This design was run with modified .lib files in place of the original ASAP7 PDK's. Gate delays, capacitances and power were changed (see the excerpt below), so these are not the results of the original ASAP7. The PDK's .lef, .gds and wire RC files are unchanged.

File: src/rtl/carrier_wipeoff_acc.sv
// carrier_wipeoff_acc: 32-point NCO carrier wipeoff with coherent I/Q accumulate-and-dump.
// Define ACC_SATURATE_EN for saturating accumulators; default build wraps.
module carrier_wipeoff_acc #(
  parameter int SMP_MAG_BITS = 1,
  parameter int PHASE_WIDTH = 32,
  parameter int ACC_WIDTH = 16,
  parameter int CNT_WIDTH = 16
) (
  input  logic                          clk,
  input  logic                          rst,
  input  logic                          enable,
  input  logic [PHASE_WIDTH-1:0]        freq_word,
  input  logic [PHASE_WIDTH-1:0]        phase_init,
  input  logic                          phase_load,
  input  logic [CNT_WIDTH-1:0]          dump_len,
  input  logic                          sample_valid,
  input  logic [2*(SMP_MAG_BITS+1)-1:0] sample_sm,
  output logic signed [ACC_WIDTH-1:0]   acc_i,
  output logic signed [ACC_WIDTH-1:0]   acc_q,
  output logic                          dump_valid,
  output logic [PHASE_WIDTH-1:0]        carrier_phase
);
  localparam int PW = SMP_MAG_BITS + 6;
  localparam int SW = SMP_MAG_BITS + 1;
  logic [PHASE_WIDTH-1:0] phase;
  logic accept, prod_v, last;
  logic [1:0] quad;
  logic [2:0] k, kn, t_k, t_kn, cos_mag, sin_mag;
  logic cos_neg, sin_neg;
  logic signed [PW-1:0] si_m, sq_m, si, sq, cv_m, sv_m, cv, sv;
  logic signed [PW-1:0] prod_i_d, prod_q_d, prod_i, prod_q;
  logic [CNT_WIDTH-1:0] cnt, len_r, len_eff;
  logic signed [ACC_WIDTH-1:0] acc_i_r, acc_q_r, sum_i, sum_q;
  assign accept = sample_valid && enable;
  assign carrier_phase = phase;
  // Quarter-wave table T[k] = 7,7,6,5,4,3,2,1 is 8-k modulo 8, except k=0.
  always_comb begin
    quad = phase[PHASE_WIDTH-1 -: 2];
    k = phase[PHASE_WIDTH-3 -: 3];
    kn = ~k;
    t_k = (k == 3'd0) ? 3'd7 : 3'd0 - k;
    t_kn = (kn == 3'd0) ? 3'd7 : 3'd0 - kn;
    cos_mag = quad[0] ? t_kn : t_k;
    sin_mag = quad[0] ? t_k : t_kn;
    cos_neg = quad[1] ^ quad[0];
    sin_neg = quad[1];
    si_m = {5'b0, sample_sm[2*SW-2 -: SMP_MAG_BITS], 1'b1};
    sq_m = {5'b0, sample_sm[SW-2 -: SMP_MAG_BITS], 1'b1};
    si = sample_sm[2*SW-1] ? -si_m : si_m;
    sq = sample_sm[SW-1] ? -sq_m : sq_m;
    cv_m = {{(PW-3){1'b0}}, cos_mag};
    sv_m = {{(PW-3){1'b0}}, sin_mag};
    cv = cos_neg ? -cv_m : cv_m;
    sv = sin_neg ? -sv_m : sv_m;
    prod_i_d = si * cv + sq * sv;
    prod_q_d = sq * cv - si * sv;
  end
  always_ff @(posedge clk or posedge rst)
    if (rst) begin
      phase <= '0;
      prod_v <= 1'b0;
      prod_i <= '0;
      prod_q <= '0;
    end else begin
      phase <= phase_load ? phase_init : accept ? phase + freq_word : phase;
      prod_v <= accept;
      if (accept) begin
        prod_i <= prod_i_d;
        prod_q <= prod_q_d;
      end
    end
  // Block length is latched from dump_len at the first sample of each block.
  assign len_eff = (cnt != '0) ? len_r : (dump_len == '0) ? CNT_WIDTH'(1) : dump_len;
  assign last = (cnt + CNT_WIDTH'(1)) == len_eff;
`ifdef ACC_SATURATE_EN
  logic signed [ACC_WIDTH:0] sw_i, sw_q;
  always_comb begin
    sw_i = (ACC_WIDTH+1)'(acc_i_r) + (ACC_WIDTH+1)'(prod_i);
    sw_q = (ACC_WIDTH+1)'(acc_q_r) + (ACC_WIDTH+1)'(prod_q);
    sum_i = (sw_i[ACC_WIDTH] != sw_i[ACC_WIDTH-1]) ? {sw_i[ACC_WIDTH], {(ACC_WIDTH-1){~sw_i[ACC_WIDTH]}}} : sw_i[ACC_WIDTH-1:0];
    sum_q = (sw_q[ACC_WIDTH] != sw_q[ACC_WIDTH-1]) ? {sw_q[ACC_WIDTH], {(ACC_WIDTH-1){~sw_q[ACC_WIDTH]}}} : sw_q[ACC_WIDTH-1:0];
  end
`else
  always_comb begin
    sum_i = acc_i_r + ACC_WIDTH'(prod_i);
    sum_q = acc_q_r + ACC_WIDTH'(prod_q);
  end
`endif
  always_ff @(posedge clk or posedge rst)
    if (rst) begin
      cnt <= '0;
      len_r <= '0;
      acc_i_r <= '0;
      acc_q_r <= '0;
      acc_i <= '0;
      acc_q <= '0;
      dump_valid <= 1'b0;
    end else if (!enable) begin
      cnt <= '0;
      acc_i_r <= '0;
      acc_q_r <= '0;
      dump_valid <= 1'b0;
    end else begin
      dump_valid <= prod_v && last;
      if (prod_v) begin
        if (cnt == '0) len_r <= len_eff;
        cnt <= last ? '0 : cnt + CNT_WIDTH'(1);
        acc_i_r <= last ? '0 : sum_i;
        acc_q_r <= last ? '0 : sum_q;
        if (last) begin
          acc_i <= sum_i;
          acc_q <= sum_q;
        end
      end
    end
endmodule

File: config.mk
export PLATFORM = asap7
export DESIGN_NAME = carrier_wipeoff_acc
export DESIGN_NICKNAME = d
export VERILOG_FILES = /design/src/rtl/carrier_wipeoff_acc.sv
export SDC_FILE = /design/constraint.sdc
export NUM_CORES = 1
export LEC_CHECK = 0
export ABC_AREA = 1
export ABC_CLOCK_PERIOD_IN_PS = 400
export BC_NLDM_LIB_FILES = /design/modified/asap7sc7p5t_AO_RVT_FF_nldm_211120.lib /design/modified/asap7sc7p5t_INVBUF_RVT_FF_nldm_220122.lib /design/modified/asap7sc7p5t_OA_RVT_FF_nldm_211120.lib /design/modified/asap7sc7p5t_SIMPLE_RVT_FF_nldm_211120.lib /design/modified/asap7sc7p5t_SEQ_RVT_FF_nldm_220123.lib
export BUFFER_PORTS_ARGS = -buffer_cell BUFx2_ASAP7_75t_R
export CORE_MARGIN = 2
export CORE_UTILIZATION = 60
export CORNER = BC
export DETAILED_ROUTE_END_ITERATION = 10
export GPL_TIMING_DRIVEN = 0
export PLACE_DENSITY = 0.88
export SYNTH_ARGS = -nofsm -noshare
export SYNTH_HDL_FRONTEND = slang
export SYNTH_SLANG_ARGS = --single-unit
File: constraint.sdc
# times in ps, capacitances in fF
create_clock -name clk -period 400 [get_ports clk]
set_clock_uncertainty 15 [all_clocks]
set_input_delay 80 -clock clk [delete_from_list [all_inputs] [get_ports clk]]
set_output_delay 80 -clock clk [all_outputs]
set_load 2 [all_outputs]
File: asap7_excerpts/config.mk
# From asap7/config.mk (excerpt)
# The design's config.mk overrides what is set with ?=.
export DONT_USE_CELLS          = *x1p*_ASAP7* *xp*_ASAP7*
export DONT_USE_CELLS          += SDF* ICG*
export PLACE_DENSITY ?= 0.60
export MIN_ROUTING_LAYER       ?= M2
export MIN_CLK_ROUTING_LAYER   ?= M4
export MAX_ROUTING_LAYER       ?= M7
File: asap7_excerpts/tech.lef
# From asap7/lef/asap7_tech_1x_201209.lef (excerpt)
LAYER M2
  TYPE ROUTING ;
  DIRECTION HORIZONTAL ;
  WIDTH 0.018 ;
  PITCH 0.045 0.036 ;
END M2
LAYER M3
  TYPE ROUTING ;
  DIRECTION VERTICAL ;
  PITCH 0.036 ;
  WIDTH 0.018 ;
END M3
LAYER M4
  TYPE ROUTING ;
  DIRECTION HORIZONTAL ;
  PITCH 0.048 ;
  WIDTH 0.024 ;
END M4
LAYER M5
  TYPE ROUTING ;
  DIRECTION VERTICAL ;
  PITCH 0.048 ;
  WIDTH 0.024 ;
END M5
LAYER M6
  TYPE ROUTING ;
  DIRECTION HORIZONTAL ;
  PITCH 0.064 ;
  WIDTH 0.032 ;
END M6
LAYER M7
  TYPE ROUTING ;
  DIRECTION VERTICAL ;
  PITCH 0.064 ;
  WIDTH 0.032 ;
  TYPE ROUTING ;
  DIRECTION VERTICAL ;
END M7
# From asap7/lef/asap7sc7p5t_28_R_1x_220121a.lef (excerpt)
SITE asap7sc7p5t
  CLASS CORE ;
  SIZE 0.054 BY 0.270 ;
END asap7sc7p5t
File: asap7_excerpts/setRC.tcl
# From asap7/setRC.tcl (excerpt)
# kohm/um and fF/um, for estimates until the routed wires are extracted.
set_layer_rc -layer M2 -resistance 4.62311E-02 -capacitance 1.84542E-01
set_layer_rc -layer M3 -resistance 3.63251E-02 -capacitance 1.53955E-01
set_layer_rc -layer M4 -resistance 2.03083E-02 -capacitance 1.89434E-01
set_layer_rc -layer M5 -resistance 1.93005E-02 -capacitance 1.71593E-01
set_layer_rc -layer M6 -resistance 1.18619E-02 -capacitance 1.76146E-01
set_layer_rc -layer M7 -resistance 1.25311E-02 -capacitance 1.47030E-01
set_wire_rc -signal -resistance 3.23151E-02 -capacitance 1.73323E-01
set_wire_rc -clock -resistance 5.13971E-02 -capacitance 1.44549E-01
File: asap7_excerpts/modified/cells.lib
/* modified .lib: these are not the original PDK's values */
/* Excerpt of the modified library that the flow read. Cells: for some kinds of gate, the type with
   the most total area after synthesis of the first run. It also covers part of the worst setup path
   after synthesis of the first run. Some of that path's arcs have their delay table, with only the
   index points near the path's slews and loads. Of an arc's conditions, only those that set its
   delay on the path are kept. The other tables are samples, cut to their first index points. Units
   and nominal conditions, the same in each file, are given once. Other cells, attributes and tables
   are omitted. */
/* /design/modified/asap7sc7p5t_AO_RVT_FF_nldm_211120.lib (modified) */
library (asap7sc7p5t_AO_RVT_FF_nldm_211120) {
  delay_model : table_lookup;
  capacitive_load_unit (1,ff);
  leakage_power_unit : "1pW";
  time_unit : "1ps";
  voltage_unit : "1V";
  nom_voltage : 0.77;
  lu_table_template (delay_template_7x7_x1) {
    variable_1 : input_net_transition;
    variable_2 : total_output_net_capacitance;
  }
  cell (AO21x1_ASAP7_75t_R) {
    area : 0.08748;
    leakage_power () {
      value : 164.03;
    }
    pin (Y) {
      direction : output;
      function : "(A1 * A2) + (B)";
      timing () {
        related_pin : "A1";
        timing_sense : positive_unate;
        timing_type : combinational;
        cell_rise (delay_template_7x7_x1) {
          index_1 ("5, 10, 20");
          index_2 ("0.72, 1.44");
          values ( \
            "6.89108, 8.16234", \
            "7.38175, 8.65508", \
            "8.19414, 9.49077" \
          );
        }
      }
    }
    pin (A1) {
      direction : input;
      capacitance : 0.539407;
    }
    pin (A2) {
      direction : input;
      capacitance : 0.551731;
    }
    pin (B) {
      direction : input;
      capacitance : 0.551983;
    }
  }
}
/* /design/modified/asap7sc7p5t_INVBUF_RVT_FF_nldm_220122.lib (modified) */
library (asap7sc7p5t_INVBUF_RVT_FF_nldm_211120) {
  lu_table_template (delay_template_7x7_x1) {
    variable_1 : input_net_transition;
    variable_2 : total_output_net_capacitance;
  }
  power_lut_template (power_template_7x7_x1) {
    variable_1 : input_transition_time;
    variable_2 : total_output_net_capacitance;
  }
  cell (BUFx2_ASAP7_75t_R) {
    area : 0.0729;
    leakage_power () {
      value : 106.114;
    }
    pin (Y) {
      direction : output;
      function : "A";
      timing () {
        related_pin : "A";
        timing_sense : positive_unate;
        timing_type : combinational;
        cell_rise (delay_template_7x7_x1) {
          index_1 ("5, 10");
          index_2 ("1.44, 2.88, 5.76");
          values ( \
            "7.6998, 9.08748, 11.5481", \
            "8.625, 10.0091, 12.4713" \
          );
        }
      }
    }
    pin (A) {
      direction : input;
      capacitance : 0.502027;
    }
  }
  cell (INVx1_ASAP7_75t_R) {
    area : 0.04374;
    leakage_power () {
      value : 71.1033;
    }
    pin (Y) {
      direction : output;
      function : "!A";
      timing () {
        related_pin : "A";
        timing_sense : negative_unate;
        timing_type : combinational;
        cell_rise (delay_template_7x7_x1) {
          index_1 ("5, 10, 20, 40");
          index_2 ("0.72, 1.44, 2.88, 5.76");
          values ( \
            "2.83143, 3.90805, 6.01623, 10.1743", \
            "3.63719, 4.82483, 6.92351, 11.1033", \
            "4.77749, 6.35503, 8.84087, 13.0228", \
            "6.37043, 8.46241, 11.7924, 16.8347" \
          );
        }
      }
      internal_power () {
        related_pin : "A";
        rise_power (power_template_7x7_x1) {
          index_1 ("5, 10");
          index_2 ("0.72, 1.44");
          values ( \
            "0.0796181, 0.0819993", \
            "0.0766586, 0.0780917" \
          );
        }
      }
    }
    pin (A) {
      direction : input;
      capacitance : 0.642693;
    }
  }
}
/* /design/modified/asap7sc7p5t_OA_RVT_FF_nldm_211120.lib (modified) */
library (asap7sc7p5t_OA_RVT_FF_nldm_211120) {
  lu_table_template (delay_template_7x7_x1) {
    variable_1 : input_net_transition;
    variable_2 : total_output_net_capacitance;
  }
  cell (OAI21x1_ASAP7_75t_R) {
    area : 0.11664;
    leakage_power () {
      value : 102.564;
    }
    pin (Y) {
      direction : output;
      function : "(!A1 * !A2) + (!B)";
      timing () {
        related_pin : "A1";
        timing_sense : negative_unate;
        timing_type : combinational;
        cell_rise (delay_template_7x7_x1) {
          index_1 ("5, 10");
          index_2 ("0.72, 1.44, 2.88");
          values ( \
            "4.87942, 6.10563, 8.47808", \
            "5.84289, 7.04986, 9.42957" \
          );
        }
      }
    }
    pin (A1) {
      direction : input;
      capacitance : 1.01615;
    }
    pin (A2) {
      direction : input;
      capacitance : 0.884714;
    }
    pin (B) {
      direction : input;
      capacitance : 1.13069;
    }
  }
}
/* /design/modified/asap7sc7p5t_SIMPLE_RVT_FF_nldm_211120.lib (modified) */
library (asap7sc7p5t_SIMPLE_RVT_FF_nldm_250407) {
  lu_table_template (delay_template_7x7) {
    variable_1 : input_net_transition;
    variable_2 : total_output_net_capacitance;
  }
  power_lut_template (power_template_7x7) {
    variable_1 : input_transition_time;
    variable_2 : total_output_net_capacitance;
  }
  cell (AND2x2_ASAP7_75t_R) {
    area : 0.08748;
    cell_leakage_power : 106.926;
    leakage_power () {
      value : 106.926;
    }
    pin (Y) {
      direction : output;
      function : "(A * B)";
      timing () {
        related_pin : "A";
        timing_sense : positive_unate;
        timing_type : combinational;
        cell_rise (delay_template_7x7) {
          index_1 ("5, 10");
          index_2 ("1.44, 2.88");
          values ( \
            "8.20949, 9.6152", \
            "8.75745, 10.1618" \
          );
        }
      }
    }
    pin (A) {
      direction : input;
      capacitance : 0.520285;
    }
    pin (B) {
      direction : input;
      capacitance : 0.53085;
    }
  }
  cell (FAx1_ASAP7_75t_R) {
    area : 0.20412;
    cell_leakage_power : 279.226;
    leakage_power () {
      value : 279.226;
    }
    pin (CON) {
      direction : output;
      function : "(!A * !B) + (!A * !CI) + (!B * !CI)";
    }
    pin (SN) {
      direction : output;
      function : "(A * B * !CI) + (A * !B * CI) + (!A * B * CI) + (!A * !B * !CI)";
      timing () {
        related_pin : "CI";
        timing_sense : non_unate;
        timing_type : combinational;
        cell_fall (delay_template_7x7) {
          index_1 ("5, 10");
          index_2 ("0.72, 1.44, 2.88");
          values ( \
            "23.6262, 31.8463, 48.0618", \
            "24.8742, 33.141, 49.4124" \
          );
        }
      }
      timing () {
        related_pin : "CON";
        timing_sense : negative_unate;
        timing_type : combinational_fall;
        when : "(A * B * !CI)";
        cell_fall (delay_template_7x7) {
          index_1 ("10, 20, 40");
          index_2 ("0.72, 1.44");
          values ( \
            "7.83341, 9.95319", \
            "9.89532, 12.5806", \
            "12.4457, 16.0509" \
          );
        }
      }
    }
    pin (A) {
      direction : input;
      capacitance : 2.00241;
    }
    pin (B) {
      direction : input;
      capacitance : 2.19714;
    }
    pin (CI) {
      direction : input;
      capacitance : 1.61826;
    }
  }
  cell (NAND2x1_ASAP7_75t_R) {
    area : 0.08748;
    cell_leakage_power : 175.985;
    leakage_power () {
      value : 175.985;
    }
    pin (Y) {
      direction : output;
      function : "(!A) + (!B)";
      timing () {
        related_pin : "A";
        timing_sense : negative_unate;
        timing_type : combinational;
        cell_fall (delay_template_7x7) {
          index_1 ("5, 10, 20");
          index_2 ("0.72, 1.44");
          values ( \
            "3.34487, 4.22984", \
            "3.85076, 4.83327", \
            "4.50249, 5.63582" \
          );
        }
      }
      internal_power () {
        related_pin : "B";
        rise_power (power_template_7x7) {
          index_1 ("5, 10");
          index_2 ("0.72, 1.44, 2.88");
          values ( \
            "0.209784, 0.229361, 0.247274", \
            "0.191335, 0.208321, 0.228077" \
          );
        }
      }
    }
    pin (A) {
      direction : input;
      capacitance : 0.744496;
    }
    pin (B) {
      direction : input;
      capacitance : 0.745579;
    }
  }
  cell (NOR2x1_ASAP7_75t_R) {
    area : 0.08748;
    cell_leakage_power : 63.7633;
    leakage_power () {
      value : 63.7633;
    }
    pin (Y) {
      direction : output;
      function : "(!A * !B)";
      timing () {
        related_pin : "A";
        timing_sense : negative_unate;
        timing_type : combinational;
        cell_rise (delay_template_7x7) {
          index_1 ("5, 10, 20");
          index_2 ("0.72, 1.44, 2.88");
          values ( \
            "4.94239, 6.31843, 9.00979", \
            "5.83015, 7.25011, 9.95494", \
            "6.97387, 8.66686, 11.6724" \
          );
        }
      }
    }
    pin (A) {
      direction : input;
      capacitance : 1.06765;
    }
    pin (B) {
      direction : input;
      capacitance : 1.08211;
    }
  }
  cell (OR2x2_ASAP7_75t_R) {
    area : 0.08748;
    cell_leakage_power : 176.218;
    leakage_power () {
      value : 176.218;
    }
    pin (Y) {
      direction : output;
      function : "(A) + (B)";
      timing () {
        related_pin : "A";
        timing_sense : positive_unate;
        timing_type : combinational;
        cell_rise (delay_template_7x7) {
          index_1 ("5, 10");
          index_2 ("1.44, 2.88");
          values ( \
            "8.99873, 10.4826", \
            "9.98197, 11.462" \
          );
        }
      }
    }
    pin (A) {
      direction : input;
      capacitance : 0.453554;
    }
    pin (B) {
      direction : input;
      capacitance : 0.451913;
    }
  }
  cell (TIEHIx1_ASAP7_75t_R) {
    area : 0.04374;
    cell_leakage_power : 1.72104;
    leakage_power () {
      value : 1.72104;
    }
    pin (H) {
      direction : output;
      function : "1";
    }
  }
  cell (XOR2x2_ASAP7_75t_R) {
    area : 0.16038;
    cell_leakage_power : 380.105;
    leakage_power () {
      value : 380.105;
    }
    pin (Y) {
      direction : output;
      function : "(A * !B) + (!A * B)";
      timing () {
        related_pin : "B";
        timing_sense : non_unate;
        timing_type : combinational;
        cell_rise (delay_template_7x7) {
          index_1 ("5, 10, 20");
          index_2 ("1.44, 2.88, 5.76, 11.52");
          values ( \
            "22.3309, 24.792, 29.0036, 36.5561", \
            "23.8686, 26.3367, 30.5377, 38.0932", \
            "26.6512, 29.1172, 33.3203, 40.8716" \
          );
        }
      }
    }
    pin (A) {
      direction : input;
      capacitance : 0.955993;
    }
    pin (B) {
      direction : input;
      capacitance : 1.03847;
    }
  }
}
/* /design/modified/asap7sc7p5t_SEQ_RVT_FF_nldm_220123.lib (modified) */
library (asap7sc7p5t_SEQ_RVT_FF_nldm_220123) {
  lu_table_template (delay_template_7x7) {
    variable_1 : input_net_transition;
    variable_2 : total_output_net_capacitance;
  }
  power_lut_template (passive_power_template_7x1) {
    variable_1 : input_transition_time;
  }
  cell (DFFASRHQNx1_ASAP7_75t_R) {
    area : 0.37908;
    leakage_power () {
      value : 251.686;
    }
    pin (QN) {
      direction : output;
      function : "IQN";
      timing () {
        related_pin : "CLK";
        timing_sense : non_unate;
        timing_type : rising_edge;
        cell_rise (delay_template_7x7) {
          index_1 ("5, 10");
          index_2 ("0.72, 1.44");
          values ( \
            "27.3385, 29.9521", \
            "28.4597, 31.0807" \
          );
        }
      }
    }
    pin (CLK) {
      direction : input;
      capacitance : 0.372332;
      internal_power () {
        when : "(!D * !RESETN * !SETN * !QN)";
        rise_power (passive_power_template_7x1) {
          index_1 ("5, 10");
          values ( \
            "0.170595, 0.168127" \
          );
        }
      }
    }
    pin (D) {
      direction : input;
      capacitance : 0.461337;
    }
    pin (RESETN) {
      direction : input;
      capacitance : 0.594153;
    }
    pin (SETN) {
      direction : input;
      capacitance : 0.8617;
    }
    ff (IQN,IQNN) {
      clear : "!SETN";
      clocked_on : "CLK";
      next_state : "!D";
      preset : "!RESETN";
    }
  }
}
Results with the modified .lib:
* Use of the excerpt's cells after synthesis of the first run *
instances and area
  library cell      count  area (um^2)
  DFFASRHQNx1       141    53.450
  NAND2x1           446    39.016
  INVx1             366    16.009
  OAI21x1           128    14.930
  XOR2x2            70     11.227
  AND2x2            105    9.185
  AO21x1            99     8.661
  NOR2x1            50     4.374
  FAx1              21     4.287
  OR2x2             34     2.974
  BUFx2             31     2.260
  TIEHIx1           1      0.044
  other types (33)  354    48.304
  all cells         1846   214.720

* Cell delays on the worst setup path before layout of the first run *
Ideal clock, no wire load.

start of the path
  kind = input to register
  arrival at the input port = 80.0 ps

arc by arc
  library cell  timing arc  edges         slew at the input (ps)  fanout  load capacitance (fF)  arc delay (ps)  output arrival (ps)
  XOR2x2        B -> Y      fall -> rise  0.0                     10      7.83                   30.2            110.2
  INVx1         A -> Y      rise -> fall  25.8                    5       3.23                   9.1             119.3
  NAND2x1       B -> Y      fall -> rise  11.6                    1       1.04                   5.4             124.7
  XOR2x2        B -> Y      rise -> rise  6.6                     1       1.62                   23.1            147.8
  FAx1          CI -> SN    rise -> rise  9.0                     1       1.62                   33.7            181.5
  FAx1          CI -> CON   rise -> fall  36.0                    2       1.47                   20.3            201.8
  FAx1          CON -> SN   fall -> rise  26.7                    1       0.64                   12.3            214.1
  INVx1         A -> Y      rise -> fall  24.1                    1       2.20                   7.2             221.4
  FAx1          B -> CON    fall -> rise  8.9                     1       1.04                   16.0            237.3
  FAx1          CON -> SN   rise -> fall  25.3                    1       0.64                   10.3            247.6
  INVx1         A -> Y      fall -> rise  16.9                    1       1.62                   6.2             253.8
  FAx1          CI -> SN    rise -> fall  7.7                     2       1.75                   36.1            289.8
  NAND2x1       A -> Y      fall -> rise  29.1                    2       1.77                   10.6            300.5
  INVx1         A -> Y      rise -> fall  12.1                    1       0.92                   3.8             304.2
  NAND3x1       B -> Y      fall -> rise  4.3                     1       0.74                   5.4             309.6
  NAND2x1       B -> Y      rise -> fall  8.5                     2       1.36                   4.4             314.0
  INVx1         A -> Y      fall -> rise  5.7                     1       0.74                   3.0             317.0
  NAND2x1       B -> Y      rise -> fall  3.6                     1       0.72                   2.8             319.8
  NAND2x1       A -> Y      fall -> rise  3.8                     2       1.59                   5.8             325.6
  INVx1         A -> Y      rise -> fall  8.5                     1       0.75                   3.1             328.6
  NAND2x1       B -> Y      fall -> rise  3.4                     1       0.74                   3.4             332.1
  NAND2x1       A -> Y      rise -> fall  5.7                     1       0.75                   3.4             335.5
  NAND2x1       B -> Y      fall -> rise  3.9                     1       0.46                   3.0             338.5

end of the path
  arrival = 338.5 ps
  data required time = 374.3 ps
  slack = 35.7 ps

Results with the modified .lib:
==> metrics.md, run 1 <==
| Metric | Value |
|---|---|
| Max-slew headroom | `59.6%` |
| R2R depth | `25` |
| DP HPWL | `3480 µm` |
| CTS sink cnt | `141` |
| Hold buffers post-CTS | `0` |
| Average wire per standard cell | `1.81 µm` |
| Final TNS setup | `0 ps` |
| Initial Util | `61.2%` |
| Clock slew at reported path FFs | `7 ps` |
| ANT cells | `0` |
| Async set or reset register ratio after synthesis | `100%` |
| Crit-path most repeated cell | `NAND2x1` |
| CTS Buffer Depth | `2` |
| Final count of hold timing violations | `0` |
| Clock root buffer | `BUFx4` |
| Avg Inst Size Synth | `0.116 µm²` |
| Layout cell share with drive strength beyond 1 | `24.9%` |
| Row count | `69` |
| Max IR drop VDD | `4580 µV` |
| Hold/Removal Path Class | `flip-flop to flip-flop` |
| Max-slew violations | `0` |
| Total track usage | `9.74%` |
| Area of the multi-input gates | `140 µm²` |
| Global-route wire length before repair | `6910 µm` |
| Top FF cell, synth | `DFFASRHQNx1` |
| Finished Layout Cells | `2,308` |
| Area leader, netlist | `DFFASRHQNx1` |
| Top-level I/O count | `154` |
| M4 routed WL | `526 µm` |
| CTS tree | `done` |
| Area of the mapped netlist | `215 µm²` |
| Pre-CTS setup slack | `4.74 ps` |
| Post-CTS setup buffer count | `0` |
| Leak pwr | `0.263 µW` |
| Tmin final | `364 ps` |
| DP Cell Count | `2,276` |
| Post-Syn Instances | `1,846` |
| Vias in the first global route | `14,800` |
| DRT Pass-1 Iters | `4` |
| WHS Path Cells | `3` |
| Vias | `15,400` |
| Post-synth top area share | `24.9%` |
| Final Cycle Share | `91.0%` |
| Peak Freq | `2.75 GHz` |
| Crit-path max cell delay | `38 ps` |
| CP required | `406 ps` |
| Wl on M2 | `1370 µm` |
| Post-synth cell types | `45` |
| Critical path's top delay family | `adder cells` |
| CP Class | `primary input to flip-flop` |
| Post-Route WL | `4180 µm` |
| CP endpoint kind | `flip-flop` |
| Final setup fails | `0` |
| Largest cells by area after synthesis | `DFFASRHQNx1, NAND2x1, INVx1, NAND3x1, OAI21x1` |
| CTS HTree Levels | `4` |
| WHS | `12.9 ps` |
| Total power | `2760 µW` |
| Status | `completed` |
| CTS resizes | `0` |
| Worst setup margin | `36.1 ps` |
| CP max-delay cell | `FAx1` |
| Worst skew pair latency | `36 ps` |
| WL M3 | `2180 µm` |
| DR iter-0 viols | `211` |
| Cell Chain, Critical Path | `BUFx2 > XOR2x2 > INVx1 > NAND2x1 > XOR2x2 > FAx1 > FAx1 > INVx1 > FAx1 > INVx1 > FAx1 > NAND2x1 > INVx1 > NAND3x1 > NAND2x1 > INVx1 > NAND2x1 > NAND2x1 > INVx1 > NAND2x1 > NAND2x1 > NAND2x1` |
| Fillers | `1,722` |
| Residual DRC | `0` |
| Final Net Count | `2,267` |
| Unrepaired setup endpoints after global routing | `false` |
| Yosys warning count | `1` |
| Max-capacitance violation count | `0` |
| Buffers added on ports | `151` |
| Largest net degree at the start of global routing | `74` |
| Worst-path maximum fanout | `10` |
| CTS Buf Count | `17` |
| Post-synthesis sequential area ratio | `24.9%` |
| Layout area overhead | `12.5%` |
| Floorplan core area | `351 µm²` |
| Flops & latches, synth | `141` |
| Die ar. | `525 µm²` |
| Post-DRT Antenna Nets | `0` |
| Chip width | `22.9 µm` |
| WP buf/inv | `7` |
| Levels on crit path | `22` |
| Pwr/cell area | `11,400 nW/µm²` |
| Gr ovfl total | `0` |
| Storage cell area | `53.5 µm²` |
| Via density | `6.66` |
| Arrival time at the worst endpoint | `370 ps` |
| Die Ht | `22.9 µm` |
| Worst Tran Pin Value | `129 ps` |
| GP Congestion | `0.588` |
| Startpoint Class | `primary input` |
-- cells by family (layout without fill, tap and decap cells) --
logic type,Yosys count,after routing,share of synthesized area (%)
compound gates,368,368,19.1
xor+xnor,94,94,7.06
fa+ha+maj,22,22,2.06
buf+inv,426,610,10.0
flops,141,141,24.9
other cells,1,141,0.0204
simple gates,794,794,36.9
-- cells in the final DEF, fill, tap and decap left out, types with 4 or more instances in the layout --
master	instances
BUFx3	6
AND4x1	4
XOR2x2	70
AOI22x1	12
AO22x1	11
NAND2x2	16
OR2x2	34
XOR2x1	5
BUFx6f	10
OA21x2	34
INVx3	5
DFFASRHQNx1	141
NAND2x1	446
AO21x1	99
AOI211x1	6
INVx2	9
XNOR2x2	19
OAI21x1	128
NAND3x2	4
INVx1	365
AOI21x1	57
AND3x1	22
BUFx10	16
AND2x2	105
FAx1	21
NOR2x1	50
TIEHIx1	141
BUFx2	182
INVx5	4
AO221x1	14
NOR2x2	5
NAND3x1	98
-- worst min-delay path: cells and delay by family (launching register included) --
| family | cells | cell delay (ps) |
|---|---|---|
| DFF | 1 | 27 |
| and+or+nand+nor | 1 | 3 |
| buffers and inverters | 1 | 4 |
| AOI/OAI and AO/OA | 1 | 3 |
-- sequential cells by signal, indices dropped and copies added (netlist names), 5 cells and up --
name,cells
acc_i,16
acc_i_r,16
acc_q,16
acc_q_r,16
carrier_phase,32
cnt,16
len_r,16
prod_i,6
prod_q,5
-- through the flow --
stage / utilization [%] / area [µm²]
global route: 68.8 / 242
CTS: 68.8 / 242
detailed placement: 67.3 / 236
global placement: 67.2 / 236
floorplan: - / 221
finish: 68.8 / 242
-- worst paths after layout --
kind	from	slack, ps	endpoint
min in group asynchronous	rst	50	cnt[1]
min	acc_i[0]	13	acc_i[0]
min reg2reg	acc_i[0]	13	acc_i[0]
max reg2reg	carrier_phase[28]	42	prod_q[6]
max in group asynchronous	rst	257	acc_i_r[4]
max	sample_sm[2]	36	prod_i[6]
-- routing by layer --
layer  GRT usage (%)  vias to the layer above
M1                 -                     6128
M4              3.94                       94
M2              19.8                     8260
M3              21.4                      876
M5              1.87                        4
M6                 0                        0
M7                 0                        -
-- area by class of cell --
| cell class | count | area share (%) |
|---|---|---|
| multi-input combinational | 1278 | 57.8 |
| sequential | 141 | 22.1 |
| inverter | 376 | 6.92 |
| timing repair buffer | 152 | 4.69 |
| tie | 141 | 2.55 |
| buffer | 50 | 2.01 |
| tap | 138 | 1.67 |
| clock buffer | 19 | 1.59 |
| clock inverter | 13 | 0.652 |
-- power by group --
part           switching, µW  internal [µW]  leakage, µW
combinational           1290            720        0.237
clock                    207            193      0.00637
sequential              75.3            267       0.0199
-- cell usage after synthesis (6+ instances only) --
| cell type | n |
|---|---|
| NAND2x1 | 446 |
| INVx1 | 366 |
| DFFASRHQNx1 | 141 |
| OAI21x1 | 128 |
| AND2x2 | 105 |
| AO21x1 | 99 |
| NAND3x1 | 98 |
| XOR2x2 | 70 |
| AOI21x1 | 57 |
| NOR2x1 | 50 |
| OA21x2 | 34 |
| OR2x2 | 34 |
| BUFx2 | 31 |
| AND3x1 | 22 |
| FAx1 | 21 |
| XNOR2x2 | 19 |
| NAND2x2 | 16 |
| AO221x1 | 14 |
| AOI22x1 | 12 |
| AO22x1 | 11 |
| BUFx6f | 9 |
| AOI211x1 | 6 |
| BUFx3 | 6 |
| INVx2 | 6 |
Note: power is estimated with default switching activity, not from simulation.
==> inputs of run 2 (changes only) <==
--- a/config.mk
+++ b/config.mk
@@ -13,7 +13,6 @@
 export CORE_UTILIZATION = 60
 export CORNER = BC
 export DETAILED_ROUTE_END_ITERATION = 10
-export GPL_TIMING_DRIVEN = 0
 export PLACE_DENSITY = 0.88
 export SYNTH_ARGS = -nofsm -noshare
 export SYNTH_HDL_FRONTEND = slang
Results with the modified .lib:
==> run 2 against run 1 <==
Against the previous run:
- critical path depth unchanged
- utilization decreased by 1.4 points
- sequential power increased by 5%
- clock-buffer cell count shrank 1
- clock power down 3%
- setup slack lost 11 ps
- design area down 2.0%
- sequential share of layout area increased by 0.45 points
- critical endpoint unchanged
- largest power group unchanged
==> metrics.md, run 2 (synthesis gave the netlist of run 1 again) <==
| Metric | Value |
|---|---|
| Initial Util | `61.2% (unchanged)` |
| Gr ovfl total | `0 (unchanged)` |
| Layout cell share with drive strength beyond 1 | `23.4% (-1.5 points)` |
| DRT Pass-1 Iters | `4 (unchanged)` |
| Crit-path max cell delay | `39 ps (about the same)` |
| Largest register FFs | `32 (unchanged)` |
| Final setup fails | `0 (unchanged)` |
| Buffers added on ports | `153 (+1.3%)` |
| Chip width | `22.9 µm (unchanged)` |
| Placement Cell Area | `232 µm² (-1.9%)` |
| Max-slew violations | `0 (unchanged)` |
| Pwr/cell area | `11,400 nW/µm² (+0.22%)` |
| Hold/Removal Path Class | `flip-flop to flip-flop` |
| Post-Route WL | `4080 µm (-2.2%)` |
| Max-capacitance violation count | `0 (unchanged)` |
| ANT cells | `0 (unchanged)` |
| Crit-path most repeated cell | `NAND2x1` |
| Clock root buffer | `BUFx4` |
| Tmin final | `375 ps (+11.5 ps)` |
| Levels on crit path | `22 (unchanged)` |
| Worst-path maximum fanout | `11 (+1)` |
| WHS Path Cells | `3 (unchanged)` |
| Max IR drop VDD | `4560 µV (-0.42%)` |
| CTS resizes | `0 (unchanged)` |
| CTS Buffer Depth | `2 (unchanged)` |
| Floorplan core area | `351 µm² (unchanged)` |
| Pre-CTS setup slack | `-7.21 ps (-12.0 ps)` |
| Final count of hold timing violations | `0 (unchanged)` |
| CTS tree | `done` |
| Post-CTS setup buffer count | `0 (unchanged)` |
| Worst Tran Pin Value | `146 ps (+16.9 ps)` |
| Arrival time at the worst endpoint | `382 ps (+12 ps)` |
| Worst skew pair latency | `36 ps (about the same)` |
| Row count | `69 (unchanged)` |
| Leak pwr | `0.258 µW (-2.1%)` |
| Die ar. | `525 µm² (unchanged)` |
| Average wire per standard cell | `1.80 µm (-0.41%)` |
| Unrepaired setup endpoints after global routing | `false` |
| CTS Buf Count | `17 (unchanged)` |
| R2R depth | `26 (+4.0%)` |
| M4 routed WL | `512 µm (-2.7%)` |
| Peak Freq | `2.66 GHz (-3.1%)` |
| DP HPWL | `3300 µm (-5.1%)` |
| Final Cycle Share | `93.8% (+2.9 points)` |
| GP Congestion | `0.591 (+0.44%)` |
| Via density | `6.68 (+0.33%)` |
| Status | `completed` |
| CTS sink cnt | `141 (unchanged)` |
| Fin area | `237 µm² (-2.0%)` |
| Critical path's top delay family | `adder cells` |
| Vias in the first global route | `14,400 (-2.2%)` |
| CP endpoint kind | `flip-flop` |
| Fillers | `1,813 (+5.3%)` |
| Residual DRC | `0 (unchanged)` |
| CTS HTree Levels | `4 (unchanged)` |
| Vias | `15,100 (-1.5%)` |
| Worst setup margin | `24.6 ps (-11.5 ps)` |
| Hold buffers post-CTS | `0 (unchanged)` |
| Flop2flop setup slack | `26 ps (-16 ps)` |
| CP Class | `primary input to flip-flop` |
| Largest net degree at the start of global routing | `110 (+49%)` |
| CP max-delay cell | `FAx1` |
| Global-route wire length before repair | `6740 µm (-2.5%)` |
| Layout area overhead | `10.3%` |
| Total track usage | `9.43% (-0.31 points)` |
| Most common cell after layout, fill and taps aside | `NAND2x1` |
| WP buf/inv | `7 (unchanged)` |
| Max-slew headroom | `54.3% (-5.3 points)` |
| Commonest non-fill, non-tap cells in the layout | `NAND2x1, INVx1, BUFx2` |
| Wl on M2 | `1410 µm (+2.5%)` |
| Die Ht | `22.9 µm (unchanged)` |
| WL M3 | `2100 µm (-3.9%)` |
| Top-level I/O count | `154 (unchanged)` |
| WHS | `12.7 ps (-0.177 ps)` |
| Storage cell area | `53.5 µm² (unchanged)` |
| Startpoint Class | `primary input` |
| CP required | `406 ps (about the same)` |
| DR iter-0 viols | `235 (+11%)` |
| Post-DRT Antenna Nets | `0 (unchanged)` |
| Cell Chain, Critical Path | `BUFx2 > XOR2x2 > INVx1 > NAND2x1 > XOR2x2 > FAx1 > FAx1 > INVx1 > FAx1 > INVx1 > FAx1 > NAND2x1 > INVx1 > NAND3x1 > NAND2x1 > INVx1 > NAND2x1 > NAND2x1 > INVx1 > NAND2x1 > NAND2x1 > NAND2x1` |
| Area of the multi-input gates | `140 µm² (unchanged)` |
| Final Net Count | `2,225 (-1.9%)` |
| Clock slew at reported path FFs | `8 ps (about the same)` |
run 2: cell type report:
| cell class | instances | share of cell area, % |
|---|---|---|
| clock buffer | 18 | 1.50 |
| clock inverter | 14 | 0.616 |
| timing repair buffer | 160 | 4.99 |
| sequential | 141 | 22.6 |
| inverter | 376 | 7.05 |
| tap | 138 | 1.70 |
| tie | 141 | 2.60 |
| multi-input combinational | 1278 | 59.0 |
run 2: where the power goes:
part / switching [µW] / leakage (µW) / internal, µW
clock network: 208 / 0.00615 / 180
registers: 92.0 / 0.0199 / 267
logic: 1260 / 0.231 / 698
run 2: path summary, 6_finish.rpt:
check	from	to
worst max-delay path	sample_sm[3]	prod_i[6]
worst max register to register	carrier_phase[30]	prod_i[6]
worst min register to register	acc_i[2]	acc_i[2]
worst min-delay path	acc_i[2]	acc_i[2]
max in group asynchronous	rst	acc_q_r[7]
min in group asynchronous	rst	carrier_phase[6]
run 2: stage by stage:
stage	util, %	power (µW)	cells	setup TNS [ps]
after floorplan	-	2130	1986	0
after global placement	66.0	2270	2234	0
after detailed placement	66.0	2320	2234	-11.3
after CTS	67.5	2720	2266	0
after global routing	67.5	2860	2266	0
final	67.5	2710	2266	0
run 2: worst reg2reg max path: cells and delay by family (launching register included):
| kind | cells | stage delay (ps) |
|---|---|---|
| buf+inv | 8 | 56 |
| simple gates | 13 | 88 |
| flops | 1 | 50 |
| compound gates | 1 | 13 |
| fa+ha+maj | 4 | 140 |
run 2: layer usage:
layer	track usage, %	share of wire (%)
M2	19.5	34
M3	20.4	51
M4	4.25	13
M5	1.39	1.6
M6	0	0
M7	0	0
==> inputs of run 3 (changes only) <==
--- a/config.mk
+++ b/config.mk
@@ -14,6 +14,7 @@
 export CORNER = BC
 export DETAILED_ROUTE_END_ITERATION = 10
 export PLACE_DENSITY = 0.88
+export RECOVER_POWER = 50
 export SYNTH_ARGS = -nofsm -noshare
 export SYNTH_HDL_FRONTEND = slang
 export SYNTH_SLANG_ARGS = --single-unit
Results with the modified .lib:
==> run 3 against run 2 <==
Against the previous run:
- critical endpoint unchanged
- hold slack about the same
- largest cell class unchanged
- setup slack improved by 0.60 ps
- largest power group unchanged
- power barely moved
- clock-buffer cell count is the same
- first-iteration DRC count increased by 22%
- clock power about the same
- die area did not move
- utilization is essentially flat
==> metrics.md, run 3 (synthesis gave the netlist of run 1 again) <==
| Metric | Value |
|---|---|
| Worst reg2reg path startpoint | `carrier_phase[30]` |
| Post-CTS setup buffer count | `0 (unchanged)` |
| Chip width | `22.9 µm (unchanged)` |
| Vias in the first global route | `14,400 (unchanged)` |
| Worst skew pair latency | `36 ps (about the same)` |
| Post-Route WL | `4080 µm (unchanged)` |
| Status | `completed` |
| Clock slew at reported path FFs | `8 ps (about the same)` |
| GP Congestion | `0.591 (unchanged)` |
| Via density | `6.68 (about the same)` |
| CTS Buf Count | `17 (unchanged)` |
| Final Cycle Share | `93.7% (-0.15 points)` |
| Final count of hold timing violations | `0 (unchanged)` |
| RR Endpoint | `prod_i[6]` |
| Gr ovfl total | `0 (unchanged)` |
| CTS sink cnt | `141 (unchanged)` |
| DP HPWL | `3300 µm (unchanged)` |
| Leak pwr | `0.257 µW (about the same)` |
| Initial Util | `61.2% (unchanged)` |
| ANT cells | `0 (unchanged)` |
| Max IR drop VDD | `4560 µV (about the same)` |
| Cell Chain, Critical Path | `BUFx2 > XOR2x2 > INVx1 > NAND2x1 > XOR2x2 > FAx1 > FAx1 > INVx1 > FAx1 > INVx1 > FAx1 > NAND2x1 > INVx1 > NAND3x1 > NAND2x1 > INVx1 > NAND2x1 > NAND2x1 > INVx1 > NAND2x1 > NAND2x1 > NAND2x1` |
| Peak Freq | `2.67 GHz (+0.16%)` |
| Pre-CTS setup slack | `-7.21 ps (unchanged)` |
| Max-slew violations | `0 (unchanged)` |
| Largest net degree at the start of global routing | `110 (unchanged)` |
| Total track usage | `9.43% (unchanged)` |
| Worst-path maximum fanout | `11 (unchanged)` |
| Die Ht | `22.9 µm (unchanged)` |
| Levels on crit path | `22 (unchanged)` |
| Critical path's top delay family | `adder cells` |
| Global-route wire length before repair | `6740 µm (unchanged)` |
| Arrival time at the worst endpoint | `381 ps (about the same)` |
| Layout cell share with drive strength beyond 1 | `23.4% (unchanged)` |
| Floorplan core area | `351 µm² (unchanged)` |
| Critical Path Start | `sample_sm[3]` |
| Vias | `15,100 (+0.0066%)` |
| Layout area overhead | `10.3% (about the same)` |
| Die ar. | `525 µm² (unchanged)` |
| Crit-path most repeated cell | `NAND2x1` |
| Final Net Count | `2,225 (unchanged)` |
| Row count | `69 (unchanged)` |
| Commonest non-fill, non-tap cells in the layout | `NAND2x1, INVx1, BUFx2` |
| CP endpoint kind | `flip-flop` |
| Layout Utilization | `67.4% (about the same)` |
| M4 routed WL | `514 µm (+0.39%)` |
| Top-level I/O count | `154 (unchanged)` |
| CTS resizes | `0 (unchanged)` |
| Hold/Removal Path Class | `flip-flop to flip-flop` |
| Clock root buffer | `BUFx4` |
| CP max-delay cell | `FAx1` |
| DRT Pass-1 Iters | `4 (unchanged)` |
| Residual DRC | `0 (unchanged)` |
| Hold buffers post-CTS | `0 (unchanged)` |
| Largest register FFs | `32 (unchanged)` |
| Setup crit end | `prod_i[6]` |
| Fin area | `237 µm² (about the same)` |
| Max-slew headroom | `35.2% (-19 points)` |
| Max-capacitance violation count | `0 (unchanged)` |
| CP required | `406 ps (about the same)` |
| Buffers added on ports | `153 (unchanged)` |
| WP buf/inv | `7 (unchanged)` |
| Pwr/cell area | `11,400 nW/µm² (about the same)` |
| CP Class | `primary input to flip-flop` |
| WL M3 | `2090 µm (-0.14%)` |
| Average wire per standard cell | `1.80 µm (unchanged)` |
| CTS Buffer Depth | `2 (unchanged)` |
| Crit-path max cell delay | `39 ps (about the same)` |
| Worst Tran Pin Value | `207 ps (+61.3 ps)` |
| Unrepaired setup endpoints after global routing | `false` |
| Wl on M2 | `1410 µm (-0.21%)` |
| Worst setup margin | `25.2 ps (+0.601 ps)` |
| Startpoint Class | `primary input` |
| Tmin final | `375 ps (-0.601 ps)` |
| Flop2flop setup slack | `26 ps (about the same)` |
| R2R depth | `26 (unchanged)` |
| Post-DRT Antenna Nets | `0 (unchanged)` |
| Final setup fails | `0 (unchanged)` |
| CTS tree | `done` |
| CTS HTree Levels | `4 (unchanged)` |
| Most common cell after layout, fill and taps aside | `NAND2x1` |
| DR iter-0 viols | `286 (+22%)` |
| Placement Cell Area | `232 µm² (unchanged)` |
==> run 3: stage by stage <==
stage	hold WS (ps)	power [µW]	TNS [ps]	instances
finish	12.7	2710	0	2266
floorplan	12.3	2130	0	1986
global route	13.2	2860	0	2266
CTS	12.8	2720	0	2266
global placement	12.6	2270	0	2234
detailed placement	12.6	2320	-11.3	2234
==> run 3: power by group <==
| part | internal, µW | switching (µW) |
|---|---|---|
| clock network | 180 | 208 |
| registers | 267 | 91.9 |
| logic | 698 | 1260 |
| total | 1140 | 1560 |
==> run 3: cell type report <==
class | count | area, µm²
Multi-Input combinational cell | 1278 | 140
Fill cell | 1811 | 114
Sequential cell | 141 | 53.5
Inverter | 376 | 16.7
Timing Repair Buffer | 160 | 11.7
Tie cell | 141 | 6.17
Tap cell | 138 | 4.02
Clock buffer | 18 | 3.54
Clock inverter | 14 | 1.46
==> run 3: worst min path at each step <==
stage,slack [ps],depth (start not counted),from,end
final,13,3,acc_i[2],acc_i[2]
after global routing,13,3,acc_q[3],acc_q[3]
after CTS,13,3,acc_i[7],acc_i[7]
after detailed placement,13,3,acc_i[7],acc_i[7]
after global placement,13,3,acc_q[13],acc_q[13]
after floorplan,12,1,prod_i[3],prod_i[3]
==> run 3: tightest hold or removal path: cells and delay by family (launching register included) <==
kind	cells	cell delay (ps)
DFF	1	27
buffers and inverters	1	4
and+or+nand+nor	1	3
AOI/OAI and AO/OA	1	3
==> run 3: routing by layer <==
layer | track usage, % | share of wire, %
M5 | 1.39 | 1.7
M3 | 20.4 | 51
M7 | 0 | 0
M6 | 0 | 0
M4 | 4.25 | 13
M2 | 19.5 | 34
